===== src/rtl/uart2sys_pkg.sv =====
// Shared definitions for the UART-to-system word unpacker: default sizes and FSM encoding.
package uart2sys_pkg;

  localparam int DEF_IN_W     = 64;
  localparam int DEF_OUT_W    = 32;
  localparam int DEF_ADDR_W   = 16;
  localparam int DEF_DEPTH    = 16;
  localparam int DEF_HI_FIRST = 0;

  typedef enum logic [1:0] {
    ST_IDLE = 2'd0,
    ST_WAIT = 2'd1,
    ST_EMIT = 2'd2
  } state_e;

endpackage


===== src/rtl/uart2sys_sfifo.sv =====
// Synchronous first-word-fall-through FIFO with flush; a push on full is taken only alongside a pop.
module uart2sys_sfifo #(
  parameter int WIDTH = 64,
  parameter int DEPTH = 16
) (
  input  logic             clk_i,
  input  logic             rst_ni,
  input  logic             flush_i,
  input  logic             push_i,
  input  logic             pop_i,
  input  logic [WIDTH-1:0] wdata_i,
  output logic [WIDTH-1:0] rdata_o,
  output logic             full_o,
  output logic             empty_o
);

  localparam int AW = $clog2(DEPTH);

  logic [WIDTH-1:0] mem [DEPTH];
  logic [AW:0]      wr_ptr_q, wr_ptr_d;
  logic [AW:0]      rd_ptr_q, rd_ptr_d;
  logic             do_push;
  logic             do_pop;

  assign empty_o = (wr_ptr_q == rd_ptr_q);
  assign full_o  = (wr_ptr_q[AW] != rd_ptr_q[AW]) &&
                   (wr_ptr_q[AW-1:0] == rd_ptr_q[AW-1:0]);
  assign rdata_o = mem[rd_ptr_q[AW-1:0]];

  // On full, the slot being written is the head, which leaves the FIFO on this same edge.
  assign do_push = push_i && !flush_i && (!full_o || pop_i);
  assign do_pop  = pop_i && !flush_i && !empty_o;

  always_comb begin
    wr_ptr_d = wr_ptr_q;
    rd_ptr_d = rd_ptr_q;
    if (flush_i) begin
      wr_ptr_d = '0;
      rd_ptr_d = '0;
    end else begin
      if (do_push) wr_ptr_d = wr_ptr_q + 1'b1;
      if (do_pop)  rd_ptr_d = rd_ptr_q + 1'b1;
    end
  end

  always_ff @(posedge clk_i or negedge rst_ni) begin
    if (!rst_ni) begin
      wr_ptr_q <= '0;
      rd_ptr_q <= '0;
    end else begin
      wr_ptr_q <= wr_ptr_d;
      rd_ptr_q <= rd_ptr_d;
    end
  end

  always_ff @(posedge clk_i) begin
    if (do_push) mem[wr_ptr_q[AW-1:0]] <= wdata_i;
  end

endmodule


===== src/rtl/uart2sys_unpack.sv =====
// Splits IN_W words from a FIFO into RATIO system writes of OUT_W bits at wrapping sequential addresses.
module uart2sys_unpack
  import uart2sys_pkg::*;
#(
  parameter int IN_W     = DEF_IN_W,
  parameter int OUT_W    = DEF_OUT_W,
  parameter int ADDR_W   = DEF_ADDR_W,
  parameter int DEPTH    = DEF_DEPTH,
  parameter int HI_FIRST = DEF_HI_FIRST
) (
  input  logic              clk_cpu,
  input  logic              rstn,
  input  logic [IN_W-1:0]   data_i,
  input  logic              data_vld_i,
  output logic              data_rdy_o,
  input  logic [ADDR_W-1:0] addr_init,
  input  logic              addr_init_vld_i,
  input  logic [ADDR_W-1:0] addr_last_i,
  input  logic              sys_stall_i,
  output logic [OUT_W-1:0]  sys_data_o,
  output logic [ADDR_W-1:0] sys_addr_o,
  output logic              sys_wren_o,
  output logic [31:0]       word_cnt_o,
  output logic              ovf_o,
  output logic              busy_o,
  output logic [1:0]        dbg_state_o
);

  localparam int RATIO = IN_W / OUT_W;
  localparam int IDX_W = (RATIO > 1) ? $clog2(RATIO) : 1;

  // Handshake: a word is taken on an edge where data_vld_i && data_rdy_o and no flush is
  // requested; data_rdy_o is high when the FIFO has room or its head leaves on the same edge.

  state_e            state_q, state_d;
  logic [IN_W-1:0]   hold_q, hold_d;
  logic [IDX_W-1:0]  idx_q, idx_d;
  logic [ADDR_W-1:0] addr_q, addr_d;
  logic [OUT_W-1:0]  sys_data_q, sys_data_d;
  logic [ADDR_W-1:0] sys_addr_q, sys_addr_d;
  logic              wren_q, wren_d;
  logic [31:0]       cnt_q, cnt_d;
  logic              ovf_q, ovf_d;

  logic              fifo_push, fifo_pop, fifo_full, fifo_empty;
  logic [IN_W-1:0]   fifo_rdata;
  logic              last_slice;

  function automatic logic [OUT_W-1:0] slice_of(input logic [IN_W-1:0] w,
                                                input logic [IDX_W-1:0] k);
    int pos;
    pos = (HI_FIRST != 0) ? (RATIO - 1 - int'(k)) : int'(k);
    return w[pos*OUT_W +: OUT_W];
  endfunction

  assign last_slice = (idx_q == IDX_W'(RATIO - 1));
  assign fifo_pop   = !addr_init_vld_i && !fifo_empty && !sys_stall_i &&
                      ((state_q == ST_WAIT) || ((state_q == ST_EMIT) && last_slice));
  assign data_rdy_o = !fifo_full || fifo_pop;
  assign fifo_push  = data_vld_i && data_rdy_o && !addr_init_vld_i;

  uart2sys_sfifo #(
    .WIDTH (IN_W),
    .DEPTH (DEPTH)
  ) u_fifo (
    .clk_i   (clk_cpu),
    .rst_ni  (rstn),
    .flush_i (addr_init_vld_i),
    .push_i  (fifo_push),
    .pop_i   (fifo_pop),
    .wdata_i (data_i),
    .rdata_o (fifo_rdata),
    .full_o  (fifo_full),
    .empty_o (fifo_empty)
  );

  always_comb begin
    state_d    = state_q;
    hold_d     = hold_q;
    idx_d      = idx_q;
    addr_d     = addr_q;
    sys_data_d = sys_data_q;
    sys_addr_d = sys_addr_q;
    wren_d     = 1'b0;
    cnt_d      = cnt_q;
    ovf_d      = ovf_q | (data_vld_i && !data_rdy_o);
    if (addr_init_vld_i) begin
      state_d = ST_WAIT;
      idx_d   = '0;
      addr_d  = addr_init;
      cnt_d   = '0;
      ovf_d   = 1'b0;
    end else begin
      unique case (state_q)
        ST_IDLE: begin
          state_d = ST_WAIT;
          addr_d  = addr_init;
        end
        ST_WAIT: begin
          if (fifo_pop) begin
            hold_d  = fifo_rdata;
            idx_d   = '0;
            state_d = ST_EMIT;
          end
        end
        ST_EMIT: begin
          if (!sys_stall_i) begin
            wren_d     = 1'b1;
            sys_data_d = slice_of(hold_q, idx_q);
            sys_addr_d = addr_q;
            addr_d     = (addr_q == addr_last_i) ? addr_init : addr_q + 1'b1;
            if (cnt_q != '1) cnt_d = cnt_q + 1'b1;
            if (last_slice) begin
              idx_d = '0;
              // Back-to-back words continue without a bubble cycle.
              if (fifo_pop) hold_d  = fifo_rdata;
              else          state_d = ST_WAIT;
            end else begin
              idx_d = idx_q + 1'b1;
            end
          end
        end
        default: state_d = ST_IDLE;
      endcase
    end
  end

  always_ff @(posedge clk_cpu or negedge rstn) begin
    if (!rstn) begin
      state_q    <= ST_IDLE;
      hold_q     <= '0;
      idx_q      <= '0;
      addr_q     <= '0;
      sys_data_q <= '0;
      sys_addr_q <= '0;
      wren_q     <= 1'b0;
      cnt_q      <= '0;
      ovf_q      <= 1'b0;
    end else begin
      state_q    <= state_d;
      hold_q     <= hold_d;
      idx_q      <= idx_d;
      addr_q     <= addr_d;
      sys_data_q <= sys_data_d;
      sys_addr_q <= sys_addr_d;
      wren_q     <= wren_d;
      cnt_q      <= cnt_d;
      ovf_q      <= ovf_d;
    end
  end

  assign sys_data_o  = sys_data_q;
  assign sys_addr_o  = sys_addr_q;
  assign sys_wren_o  = wren_q;
  assign word_cnt_o  = cnt_q;
  assign ovf_o       = ovf_q;
  assign busy_o      = !fifo_empty || (state_q == ST_EMIT);
  assign dbg_state_o = state_q;

endmodule


===== config.mk =====
export PLATFORM = asap7
export DESIGN_NAME = uart2sys_unpack
export DESIGN_NICKNAME = d
export VERILOG_FILES = /design/src/rtl/uart2sys_pkg.sv /design/src/rtl/uart2sys_sfifo.sv /design/src/rtl/uart2sys_unpack.sv
export SDC_FILE = /design/constraint.sdc
export NUM_CORES = 1
export LEC_CHECK = 0
export BUFFER_PORTS_ARGS = -buffer_cell BUFx2_ASAP7_75t_R
export CAP_MARGIN = 20
export CORE_MARGIN = 2
export CORE_UTILIZATION = 45
export CORNER = BC
export DETAILED_ROUTE_END_ITERATION = 16
export GPL_ROUTABILITY_DRIVEN = 0
export GPL_TIMING_DRIVEN = 0
export PLACE_DENSITY = 0.62
export SETUP_SLACK_MARGIN = 50.0
export SYNTH_ARGS = -nofsm -noshare
export SYNTH_HDL_FRONTEND = slang
export SYNTH_SLANG_ARGS = --single-unit

===== constraint.sdc =====
# times in ps, capacitances in fF
create_clock -name clk_cpu -period 280 [get_ports clk_cpu]
set_clock_uncertainty 20 [all_clocks]
set_input_delay 42 -clock clk_cpu [delete_from_list [all_inputs] [get_ports clk_cpu]]
set_output_delay 42 -clock clk_cpu [all_outputs]
set_load 5 [all_outputs]

## Word level (Yosys, flattened, before mapping)

Memory sizes are Yosys's and may differ from the RTL's.
Index checks and enable logic that the tools add are counted.

- Memory bits (writable): 1,024
- Memories: 1
- Output and inout bits: 86
- Bits in registers: 175

Memory list:

| memory | words | bits a word | rd ports | clocked after Yosys merged registers in | write ports | RTL line | source |
|---|---|---|---|---|---|---|---|
| u_fifo.mem | 16 | 64 | 1 | 0 | 1 | uart2sys_sfifo.sv:19 | `logic [WIDTH-1:0] mem [DEPTH];` |

- Equality and inequality tests: 14
- Reduce and logical (&&, ||, !) cells: 34
- Shift operators: 1
- Add/subtract/negate cells: 5
- Bitwise logic cells: 3
- Multiplexer cells: 33

Operators by type and width:

| operator | number |
|---|---|
| $mux 64 | 3 |
| $mux 32 | 4 |
| $pmux 64 s2 | 1 |
| $shiftx 64x7->32 | 1 |
| $mux 16 | 3 |
| $add 32x1->32 const B | 1 |
| $ne 32x32->1 const B | 1 |
| $pmux 16 s2 | 1 |
| $mux 5 | 4 |
| $add 16x1->16 const B | 1 |
| $eq 16x16->1 | 1 |
| $logic_and 1x1->1 | 12 |
| $add 5x1->5 const B | 2 |
| $mux 1 | 10 |
| $mux 2 | 5 |
| $reduce_bool 2->1 | 5 |
| $ne 3x3->1 const B | 3 |
| $reduce_and 3->1 | 3 |
| $reduce_and 4->1 | 2 |
| $ne 2x2->1 const B | 3 |
| $pmux 2 s3 | 1 |
| $reduce_bool 3->1 | 2 |
| $eq 5x5->1 | 1 |
| $logic_not 1->1 | 5 |
| other kinds (12) | 15 |

## Depth between registers and ports, before layout

Gate-level depths: netlist (run 1).

- Depth after elaboration: 12
- Depth in mapped cells: 11

## Modules after synthesis

From an unflattened synthesis (run 1), not the netlist that was laid out.

- Cells, all modules: 6,163
- Area, all modules: 820.402 um^2

By module, submodules not included:

| module | seq. area each (um^2) | times used | area an instance (um^2) | cells each |
|---|---|---|---|---|
| uart2sys_sfifo | 302.389 | 1 | 697.420 | 5,304 |
| uart2sys_unpack | 62.548 | 1 | 122.982 | 859 |

## Least setup slack after synthesis (run 1)

OpenSTA, ideal clock, no wires.

- Path kind: flip-flop to flip-flop
- Start: register cnt_q[2], in the netlist word_cnt_o[2]
- End: register cnt_q[28], in the netlist word_cnt_o[28]
- Arrival time: 253.9 ps
- Buffers on the path: 1
- Stages on the path, launching flop included: 8
- Required time: 254.1 ps
- Library setup time: 5.9 ps
- Setup slack: 0.1 ps
- Cell sequence: DFFASRHQNx1 > OR4x2 > OR5x1 > BUFx6f > OR3x1 > AO211x2 > OR5x1 > OA211x2

- Word-level cells in the longest chain between the ends: 5
- Elaborated cells between the ends (all ways): 8
- Classes of those cells: 1 x add/sub; 1 x eq/ne; 4 x mux; 2 x reduce/logical

RTL lines:

| what | RTL line | source |
|---|---|---|
| start, declared | uart2sys_unpack.sv:42 | `logic [31:0] cnt_q, cnt_d;` |
| start signal, assigned | uart2sys_unpack.sv:147 | `cnt_q <= cnt_d;` |
| $add 32x1->32 | uart2sys_unpack.sv:112 | `if (cnt_q != '1) cnt_d = cnt_q + 1'b1;` |
| $mux 32 | uart2sys_unpack.sv:112 |  |
| $mux 32 | uart2sys_unpack.sv:107 | `if (!sys_stall_i) begin` |
| $mux 32 | uart2sys_unpack.sv:94 | `unique case (state_q)` |
| $mux 32 | uart2sys_unpack.sv:87 | `if (addr_init_vld_i) begin` |

Several ways; a longest one is shown, not always the timed one. The select of a mux whose other input is x is not followed.
A chain may end at the register's enable or synchronous reset.

## Worst setup path after layout (run 1)

- Start: register u_fifo.rd_ptr_q[0]
- End: register hold_q[42]

- Word-level cells in the longest chain between the ends: 9
- Elaborated cells between the ends (all ways): 10
- Classes of those cells: 1 x eq/ne; 4 x mux; 4 x reduce/logical; 1 x memory

RTL lines:

| what | RTL line | source |
|---|---|---|
| start, declared | uart2sys_sfifo.sv:21 | `logic [AW:0] rd_ptr_q, rd_ptr_d;` |
| start signal, assigned | uart2sys_sfifo.sv:52 | `rd_ptr_q <= rd_ptr_d;` |
| branches (longest 5 deep; another with $mem_v2 16x64) | -- |  |
| $mux 64 (*) | uart2sys_unpack.sv:100, uart2sys_unpack.sv:116 |  |
| $mux 64 | uart2sys_unpack.sv:113 | `if (last_slice) begin` |
| $mux 64 | uart2sys_unpack.sv:107 |  |
| $pmux 64 s2 (*) | uart2sys_unpack.sv:94 |  |
| end signal, assigned | uart2sys_unpack.sv:141 | `hold_q <= hold_d;` |
| end, declared | uart2sys_unpack.sv:36 | `logic [IN_W-1:0] hold_q, hold_d;` |

Mark *: on every way between the ends. The select of a mux whose other input is x is not followed.

==> metrics, run 1 <==
Max Fanout on Critical Path 7; synthesized flop and latch total 1,199; port bufs 185; Final Max Tran Viols 0; Die W 47.1 um; clock sinks 1,199; first-pass GRT wire length 36.0 mm; row count 158; post-synth top area share 35.8%; Area Growth Syn to Fin 20.1%; vias post-DR 64,724; 1st-iter DRT viols 1,603; CP endpoint kind flop; CP most frequent cell BUFx12f; CP Data Required Time 322 ps; wire per inst 3.35 um; Clock Latency Late Sink 82 ps; Hold Slack 11.1 ps; share of layout cells above drive strength 1 37.5%; gr ovfl total 0; critical setup path kind reg -> reg; fin crit share 112%; clock tree buffer depth 3; Setup WS post-layout -32.4 ps; number of global-route vias before repair 54,434; startpoint types flop; Hold Vio Cnt, Final 0; Final setup viols 905; CTS root buffer BUFx16f; Synth async-reset ratio 14.6%; Bufs and invs on worst path 7; clk slew on worst S/H paths 21 ps; PwrDens 18,200 mW/mm2; H-tree depth 3; syn_area_per_cell 0.131 um2; Total Power 18.3 mW; Max-slew headroom 6.48%; top post-synthesis cells by area DFFHQNx1 36%, AO21x1 17%, AOI21x1 9.1%; first-pass iteration count of the detailed router 5; # diodes 0; cts bufs inserted 67; nets 7,370; dominant synthesized flop cell DFFHQNx1; vias per cell 8.39; max cap viols 0; DP Wirelength 19.0 mm; Synth cell types 43; CTS tree built; Worst R2R Setup Slack -32 ps; antenna violation net count after detailed routing 0; area leader, netlist DFFHQNx1; DRC viols 0; worst hold path depth 6; HP Class in -> reg; Overall Global Routing Usage 13.4%; post-synthesis sequential area ratio 43.7%; die area 0.00222 mm2; RSZ-0062 raised after global routing yes; Initial Utilization 45.5%; worst-case reg-to-reg path depth 13; largest net degree at the start of global routing 61; Worst Tran Pin Value 299 ps; core footprint 0.00183 mm2; Largest stage delay, worst path 44 ps; post-route setup TNS -12,771 ps; crit path DAT 354 ps; maximum VDD drop 13.8 mV; Ports 187; number of cells on the critical path 13; crit path cell chain BUFx6f, BUFx6f, BUFx12f, BUFx12f, BUFx12f, BUFx6f, BUFx12f, AND2x2, AO21x1, AO21x1, OAI22x1, OA211x2, AO21x1; YS warnings 1; post-route minimum period 312 ps; chip height 47.1 um; Synth Cell Area 835 um2; Fmax 3200 MHz; Mapped Cells 6,375; status finished, violations left; CP max-delay cell DFFASRHQNx1; Leakage 729 nW; CP top delay family buffers and inverters; violated checks negative setup slack; Routed WL 25.9 mm
==> tightest hold or removal path: stages <==
cell    delay, ps
BUFx2          10
BUFx2          12
BUFx2          13
BUFx2          13
BUFx2          18
AO21x1         17
==> stage by stage <==
step	util [%]	std cells	setup slack, ps	area (um2)
floorplan	-	6549	6.43	890
global placement	49.9	7130	-42.8	915
detailed placement	50.0	7132	-38.6	916
CTS	54.2	7670	-42.4	994
global route	54.7	7718	-43.7	1000
finish	54.7	7718	-32.4	1000
==> power breakdown <==
group / internal, mW / switching (mW)
Sequential: 7.51 / 0.608
Clock: 3.88 / 2.46
Combinational: 2.00 / 1.80
Total: 13.4 / 4.87
==> final cells by class <==
class	count	area [um2]
well taps	396	11.5
tie cells	175	7.65
flip-flops and latches	1199	365
clock inverters	16	1.57
plain buffers	632	78.0
clock buffers	106	36.4
fillers	9317	831
repair buffers	651	55.2
multi-input cells	4230	434
inverters	313	13.8
==> kinds of logic after synthesis <==
kind of cell / share of synthesized area (%)
AO/OA/AOI/OAI: 32.9
flip-flops: 43.7
buffers and inverters: 7.28
XOR/XNOR: 0.365
other: 0.00524
AND/OR/NAND/NOR: 15.7
==> path summary, 6_finish.rpt <==
path | start | end
worst max register to register | u_fifo.rd_ptr_q[0]$_DFFE_PN0P_ | hold_q[42]$_DFFE_PN0P_
worst max-delay path | u_fifo.rd_ptr_q[0]$_DFFE_PN0P_ | hold_q[42]$_DFFE_PN0P_
worst min-delay path | data_i[29] | u_fifo.mem[12][29]$_DFFE_PP_
max in group asynchronous | rstn | hold_q[10]$_DFFE_PN0P_
worst min register to register | word_cnt_o[29]$_DFFE_PN0P_ | word_cnt_o[29]$_DFFE_PN0P_
min in group asynchronous | rstn | addr_q[14]$_DFFE_PN0P_
==> repair_timing <==
item | in CTS | in global routing
pin swaps | 27 | 27
setup buffers | 41 | 34
gates cloned | 14 | 14
endpoints found under the setup margin | 1237 | 1230
hold buffers | 361 | 0
resized for setup | 226 | 90
hold endpoints to repair | 1173 | 0
==> Yosys cell counts, types with 2 or more instances <==
cell            n
AND3x1         42
OR3x2           3
OR2x2          11
OR3x1          44
XOR2x2          2
BUFx2         603
AOI211x1        7
AO21x1       1647
OR5x1          13
DFFASRHQNx1   175
NOR3x1          4
AOI21x1       650
AO221x1        65
BUFx6f          3
OA22x2          2
AOI221x1        2
OR4x2           5
OR3x4           2
AND2x2        603
OA21x2        102
AND4x1         12
BUFx4f         12
OA211x2       182
OAI21x1        14
AND5x1          4
OR4x1          83
AO22x1          3
XNOR2x2        17
DFFHQNx1     1024
INVx1         312
OAI22x1        68
NOR2x1        463
BUFx3          12
AND2x4          2
NAND2x1       174
==> registers in the layout (all words and copies together) (netlist names) <==
register	cells
word_cnt_o	32
hold_q	64
dbg_state_o	2
u_fifo.mem	1024
addr_q	16
sys_wren_o	1
sys_data_o	32
u_fifo.rd_ptr_q	5
sys_addr_o	16
u_fifo.wr_ptr_q	5
ovf_o	1
idx_q	1
==> metal layers <==
layer | share of wire [%] | vias up | GRT usage [%] | wire, um
M1 | - | 23331 | - | -
M2 | 40 | 36783 | 32.9 | 10200
M3 | 48 | 4248 | 27.0 | 12300
M4 | 11 | 358 | 3.43 | 2750
M5 | 2.1 | 4 | 1.76 | 533
M6 | 0.0077 | 0 | 0 | 2
M7 | 0 | - | 0 | 0
==> placed cells by master, fill, tap and decap left out, types with 11 or more instances in the layout <==
| cell type | Yosys | final |
|---|---|---|
| TIEHIx1 | 1 | 175 |
| OAI21x1 | 14 | 14 |
| AND2x2 | 603 | 583 |
| BUFx16f | 0 | 11 |
| NOR2x1 | 463 | 70 |
| BUFx3 | 12 | 154 |
| DFFHQNx1 | 1024 | 1024 |
| BUFx24 | 0 | 67 |
| AO21x1 | 1647 | 1647 |
| NOR2x2 | 0 | 393 |
| XNOR2x2 | 17 | 17 |
| INVx1 | 312 | 307 |
| AO221x1 | 65 | 63 |
| OR2x2 | 11 | 11 |
| DFFASRHQNx1 | 175 | 175 |
| NAND2x1 | 174 | 173 |
| BUFx2 | 603 | 830 |
| AND3x1 | 42 | 41 |
| BUFx4f | 12 | 60 |
| OR5x1 | 13 | 13 |
| OR3x1 | 44 | 42 |
| OAI22x1 | 68 | 68 |
| AND2x4 | 2 | 21 |
| AOI21x1 | 650 | 650 |
| OA21x2 | 102 | 102 |
| BUFx12f | 0 | 139 |
| AND4x1 | 12 | 12 |
| BUFx6f | 3 | 113 |
| OA211x2 | 182 | 182 |
| OR4x1 | 83 | 83 |
Power figures use the tool's default switching activity.
==> run 2, diff against run 1 <==
REMOVE_ABC_BUFFERS = 1   (was default)
==> run 2 against run 1 <==
The run still ends with negative setup slack unresolved. Sequential share of layout area shrank 0.65 points. Register-to-register slack got worse by 42 ps. Count of clock-buffer cells in the layout down 5. Critical path depth down 4. Combinational power down 2%. Critical path type unchanged.
==> metrics, run 2 (synthesis results as in run 1) <==
status finished, violations left; violated checks negative setup slack; Placement Cell Area 872 um2 (-4.8%); CP endpoint kind flop; gr ovfl total 0 (unchanged); DRC viols 0 (unchanged); row count 158 (unchanged); Clock Latency Late Sink 86 ps (+4 ps); most frequent cells in the layout 1,647 x AO21x1, 1,024 x DFFHQNx1, 650 x AOI21x1, 597 x AND2x2, 494 x BUFx2; Layout Cells excl Fill 7,634 (-1.1%); critical setup path kind reg -> reg; Overall Global Routing Usage 13.0% (-0.34 points); PwrDens 17,400 mW/mm2 (-4.5%); Ports 187 (unchanged); core footprint 0.00183 mm2 (unchanged); Die W 47.1 um (unchanged); port bufs 186 (+0.54%); CTS tree built; FILL cells 8,669 (-7.0%); Worst R2R Setup Slack -74 ps (-42 ps); # diodes 0 (unchanged); CP most frequent cell BUFx16f; Max-slew headroom 38.0% (+32 points); 1st-iter DRT viols 1,468 (-8.4%); CTS root buffer BUFx16f; chip height 47.1 um (unchanged); RSZ-0062 raised after global routing yes; DR WL M3 12.7 mm (+2.7%); maximum VDD drop 9.51 mV (-31%); largest net degree at the start of global routing 66 (+8.2%); CP Data Required Time 319 ps (-3 ps); post-route minimum period 354 ps (+41.9 ps); Area Growth Syn to Fin 22.3%; switching share of power 26.2% (-0.45 points); post-route setup TNS -48,723 ps (-35,952 ps); vias per cell 8.75 (+4.4%); logic gate share of total power 21.1% (+0.3 points); Final Cell Area 0.00102 mm2 (+1.8%); sequential share of power 45.5% (+1.0 points); DP Wirelength 13.3 mm (-30%); Fmax 2820 MHz (-12%); first-pass iteration count of the detailed router 5 (unchanged); cts bufs inserted 61 (-9.0%); clock sinks 1,199 (unchanged); crit path DAT 393 ps (+39 ps); first-pass GRT wire length 35.5 mm (-1.3%); HP Class in -> reg; max cap viols 0 (unchanged); Final Max Tran Viols 0 (unchanged); Leakage 776 nW (+6.3%); fin crit share 127% (+15 points); Setup WS post-layout -74.3 ps (-41.9 ps); CP max-delay cell DFFASRHQNx1; WL M2 9.73 mm (-4.9%); crit path cell chain BUFx3, BUFx6f, BUFx12, INVx13, BUFx16f, BUFx16f, AO221x1, OA211x2, AO21x1; Hold Vio Cnt, Final 0 (unchanged); internal power 13.1 mW (-2.1%); clock tree buffer depth 3 (unchanged); Final setup viols 1,100 (+22%); number of global-route vias before repair 54,056 (-0.69%); vias post-DR 66,825 (+3.2%); Max Fanout on Critical Path 25 (+18); Clk network pwr share 33.5% (-1.2 points); Worst Tran Pin Value 198 ps (-101 ps); dpl cells 6,679 (-6.4%); startpoint types flop; Initial Utilization 45.5% (unchanged); wire per inst 3.57 um (+6.5%); die area 0.00222 mm2 (unchanged); Routed WL 27.2 mm (+5.3%); Largest stage delay, worst path 48 ps (+4 ps); nets 7,287 (-1.1%); Largest register FFs 1,024 (unchanged); antenna violation net count after detailed routing 0 (unchanged); clk slew on worst S/H paths 15 ps (-5 ps); H-tree depth 2 (-1); M4 WL post-DR 4.33 mm (+57%); commonest non-fill, non-tap cell in the layout AO21x1; share of layout cells above drive strength 1 32.8% (-4.7 points); net load switching power 4.66 mW (-4.4%)
[run 2: cell count changes in the layout (fill, tap and decap cells not counted), moves of 14 or more]
cell     change
NOR2x1     +294
BUFx3       +45
NOR2x2     -294
BUFx2      -336
AND2x2      +14
BUFx4f      -33
BUFx12f     +37
BUFx8       +48
BUFx16f    +107
[run 2: power by group through the flow]
stage          Clock [mW]  Combinational (mW)  Sequential, mW
2_1_floorplan           0                2.86            8.30
4_1_cts              5.94                3.65            8.07
3_5_place_dp            0                3.22            8.29
3_3_place_gp            0                3.22            8.30
6_report             5.95                3.75            8.08
5_1_grt              6.12                3.88            8.11
[run 2: worst paths after layout]
path,depth (start not counted),end,start
setup / recovery,9,hold_q[30]$_DFFE_PN0P_,u_fifo.rd_ptr_q[2]$_DFFE_PN0P_
hold / removal,3,u_fifo.mem[15][34]$_DFFE_PP_,addr_init_vld_i
setup reg to reg,9,hold_q[30]$_DFFE_PN0P_,u_fifo.rd_ptr_q[2]$_DFFE_PN0P_
hold reg to reg,1,word_cnt_o[31]$_DFFE_PN0P_,word_cnt_o[31]$_DFFE_PN0P_
max in group asynchronous,6,sys_data_o[16]$_DFFE_PN0P_,rstn
min in group asynchronous,5,addr_q[14]$_DFFE_PN0P_,rstn
[run 2: per-layer routing]
metal	track usage, %	vias to the layer above	share of wire [%]
M7	0	-	0
M6	0	0	0.0037
M5	1.57	4	1.8
M4	3.59	414	16
M3	25.6	5540	47
M2	32.7	37678	36
M1	-	23189	-
[run 2: through the flow]
step	hold slack, ps	utilization, %	setup WS [ps]	total power [mW]
6_report	2.48	55.7	-74.3	17.8
5_1_grt	0.668	55.7	-76.4	18.1
4_1_cts	0.378	53.5	-66.6	17.7
3_5_place_dp	22.3	47.5	-311	11.5
3_3_place_gp	21.9	44.8	-8627	11.5
2_1_floorplan	5.10	-	-4588	11.2
[run 2: area by class of cell]
class | instances | area, um2 | area share, %
multi-input cells | 4249 | 419 | 41.1
flip-flops and latches | 1199 | 365 | 35.7
repair buffers | 1181 | 167 | 16.4
clock buffers | 101 | 33.2 | 3.25
inverters | 313 | 14.9 | 1.46
well taps | 396 | 11.5 | 1.13
tie cells | 175 | 7.65 | 0.750
clock inverters | 14 | 1.44 | 0.141
repair inverters | 6 | 0.700 | 0.0685
[run 2: what timing repair did]
item	in CTS	in global routing
gates cloned	122	65
gates resized for setup	386	269
pin swaps	67	92
hold buffers	303	0
setup buffers	182	168
setup endpoints to repair	1239	1230
hold endpoints to repair	1223	0
[run 2: worst max-delay path: cells and delay by family, from the launching register on]
family | cells | cell delay, ps
buffers and inverters | 6 | 118
AOI/OAI and AO/OA | 3 | 67
DFF | 1 | 48
==> run 3, diff against run 2 <==
GPL_TIMING_DRIVEN = default   (was 0)
==> run 3 against run 2 <==
The flow still finishes with violations (negative setup slack). Wire length down 5.6%. Sequential power hardly changed. Power increased by 1.6%.
==> metrics, run 3 (synthesis results as in run 1) <==
Initial Utilization 45.5% (unchanged); Leakage 725 nW (-6.5%); DRC viols 0 (unchanged); clk slew on worst S/H paths 23 ps (+7 ps); vias post-DR 65,631 (-1.8%); first-pass iteration count of the detailed router 4 (-1); Overall Global Routing Usage 12.7% (-0.32 points); Final Max Tran Viols 0 (unchanged); commonest non-fill, non-tap cell in the layout AO21x1; vias per cell 8.61 (-1.6%); critical setup path kind reg -> reg; WL M2 9.58 mm (-1.5%); Area Growth Syn to Fin 19.2%; violated checks negative setup slack; Ports 187 (unchanged); fin crit share 109% (-18 points); 1st-iter DRT viols 1,506 (+2.6%); worst hold path depth 5 (+2); cts bufs inserted 66 (+8.2%); wire per inst 3.37 um (-5.5%); row count 158 (unchanged); RSZ-0062 raised after global routing yes; PwrDens 18,100 mW/mm2 (+4.2%); antenna violation net count after detailed routing 0 (unchanged); Routed WL 25.7 mm (-5.6%); Die W 47.1 um (unchanged); Max-slew headroom 42.7% (+4.7 points); Total Power 18.1 mW (+1.6%); Layout Cells excl Fill 7,621 (-0.17%); CP endpoint kind flop; Final setup viols 689 (-37%); chip height 47.1 um (unchanged); worst-case reg-to-reg path depth 13 (+4); Setup WS post-layout -24.0 ps (+50.3 ps); largest net degree at the start of global routing 86 (+30%); clock tree buffer depth 3 (unchanged); Fmax 3290 MHz (+17%); CTS root buffer BUFx16f; port bufs 186 (unchanged); Placement Cell Area 870 um2 (-0.16%); Worst Tran Pin Value 183 ps (-14.9 ps); # diodes 0 (unchanged); number of global-route vias before repair 54,354 (+0.55%); max cap viols 0 (unchanged); startpoint types flop; crit path DAT 351 ps (-42 ps); Max Fanout on Critical Path 7 (-72%); maximum VDD drop 10.6 mV (+11%); Largest register FFs 1,024 (unchanged); post-route minimum period 304 ps (-50.3 ps); Final Cell Area 995 um2 (-2.5%); HP Class in -> reg; clock sinks 1,199 (unchanged); die area 0.00222 mm2 (unchanged); share of layout cells above drive strength 1 31.8% (-1.0 points); CP Data Required Time 327 ps (+8 ps); DP Wirelength 14.2 mm (+7.1%); status finished, violations left; DR WL M3 12.4 mm (-2.2%); CTS tree built; most frequent cells in the layout 1,646 x AO21x1, 1,024 x DFFHQNx1, 650 x AOI21x1, 584 x AND2x2, 509 x BUFx2; core footprint 0.00183 mm2 (unchanged); H-tree depth 3 (+1); nets 7,274 (-0.18%); gr ovfl total 0 (unchanged); M4 WL post-DR 3.31 mm (-24%); pre-CTS setup slack -4.94 ps (+306 ps); Clock Latency Late Sink 79 ps (-7 ps); first-pass GRT wire length 34.9 mm (-1.7%); dpl cells 6,906 (+3.4%); Hold Vio Cnt, Final 0 (unchanged)
==> run 3: changes by cell type in the layout (fill, tap and decap cells not counted), sizes merged <==
| cell | previous run | this run |
|---|---|---|
| INV | 331 | 326 |
| OA21 | 103 | 102 |
| CKINVDC | 2 | 3 |
| BUF | 1282 | 1284 |
| AND2 | 619 | 612 |
| AND3 | 45 | 42 |
==> run 3: layout make-up <==
cell class                      instances  area, um2
Clock buffer                          104       35.4
Clock inverter                         16       2.08
Fill cell                            8992        838
Inverter                              313       14.4
Multi-Input combinational cell       4238        414
Sequential cell                      1199        365
Tap cell                              396       11.5
Tie cell                              175       7.65
Timing Repair Buffer                 1180        145
==> run 3: metal layers <==
layer / vias to the layer above / part of all wire [%] / track usage, %
M4: 324 / 13 / 2.72
M3: 4918 / 48 / 25.9
M7: - / 0 / 0
M1: 23148 / - / -
M5: 0 / 1.6 / 1.46
M6: 0 / 0 / 0
M2: 37241 / 37 / 31.6
==> run 3: stage by stage <==
step                      setup TNS [ps]  hold slack, ps  util (%)
after floorplan                 -1614050            5.10         -
after global placement              -135            21.8      47.5
after detailed placement           -62.2            21.8      47.5
after CTS                           -693          0.0334      52.8
after global routing               -8823            8.61      54.3
final                              -6869            11.4      54.3
==> run 3: power by group <==
group          internal (mW)  leakage [nW]  switching [mW]  total [mW]
clock network           3.78          37.4            2.46        6.24
registers               7.51           156           0.569        8.08
logic                   2.03           532            1.70        3.74
==> run 3: critical path, cell delays in order, from the launching register on <==
cell and delay, ps:
DFFASRHQNx1 48, XNOR2x2 24, AND4x2 29, NAND2x2 10, BUFx3 16, BUFx6f 13, OA211x2 28, BUFx3 17
BUFx6f 13, BUFx6f 13, BUFx12f 14, BUFx12f 17, AOI21x1 8, AO21x1 13
==> run 3: repair_timing <==
action | CTS | global route
hold endpoints to repair | 1192 | 0
gates resized for setup | 377 | 206
setup buffers | 94 | 67
pin swaps | 104 | 65
endpoints found under the setup margin | 1238 | 1213
gates cloned | 73 | 52
hold buffers | 309 | 0
==> run 3: worst paths after layout <==
check                                                     from                             end  slack, ps
worst max register to register  u_fifo.rd_ptr_q[3]$_DFFE_PN0P_     u_fifo.mem[9][25]$_DFFE_PP_        -24
max in group asynchronous                                 rstn      word_cnt_o[18]$_DFFE_PN0P_        107
worst min register to register      word_cnt_o[31]$_DFFE_PN0P_      word_cnt_o[31]$_DFFE_PN0P_         22
worst max-delay path            u_fifo.rd_ptr_q[3]$_DFFE_PN0P_     u_fifo.mem[9][25]$_DFFE_PP_        -24
min in group asynchronous                                 rstn  u_fifo.wr_ptr_q[3]$_DFFE_PN0P_         23
worst min-delay path                                data_i[46]     u_fifo.mem[7][46]$_DFFE_PP_         11
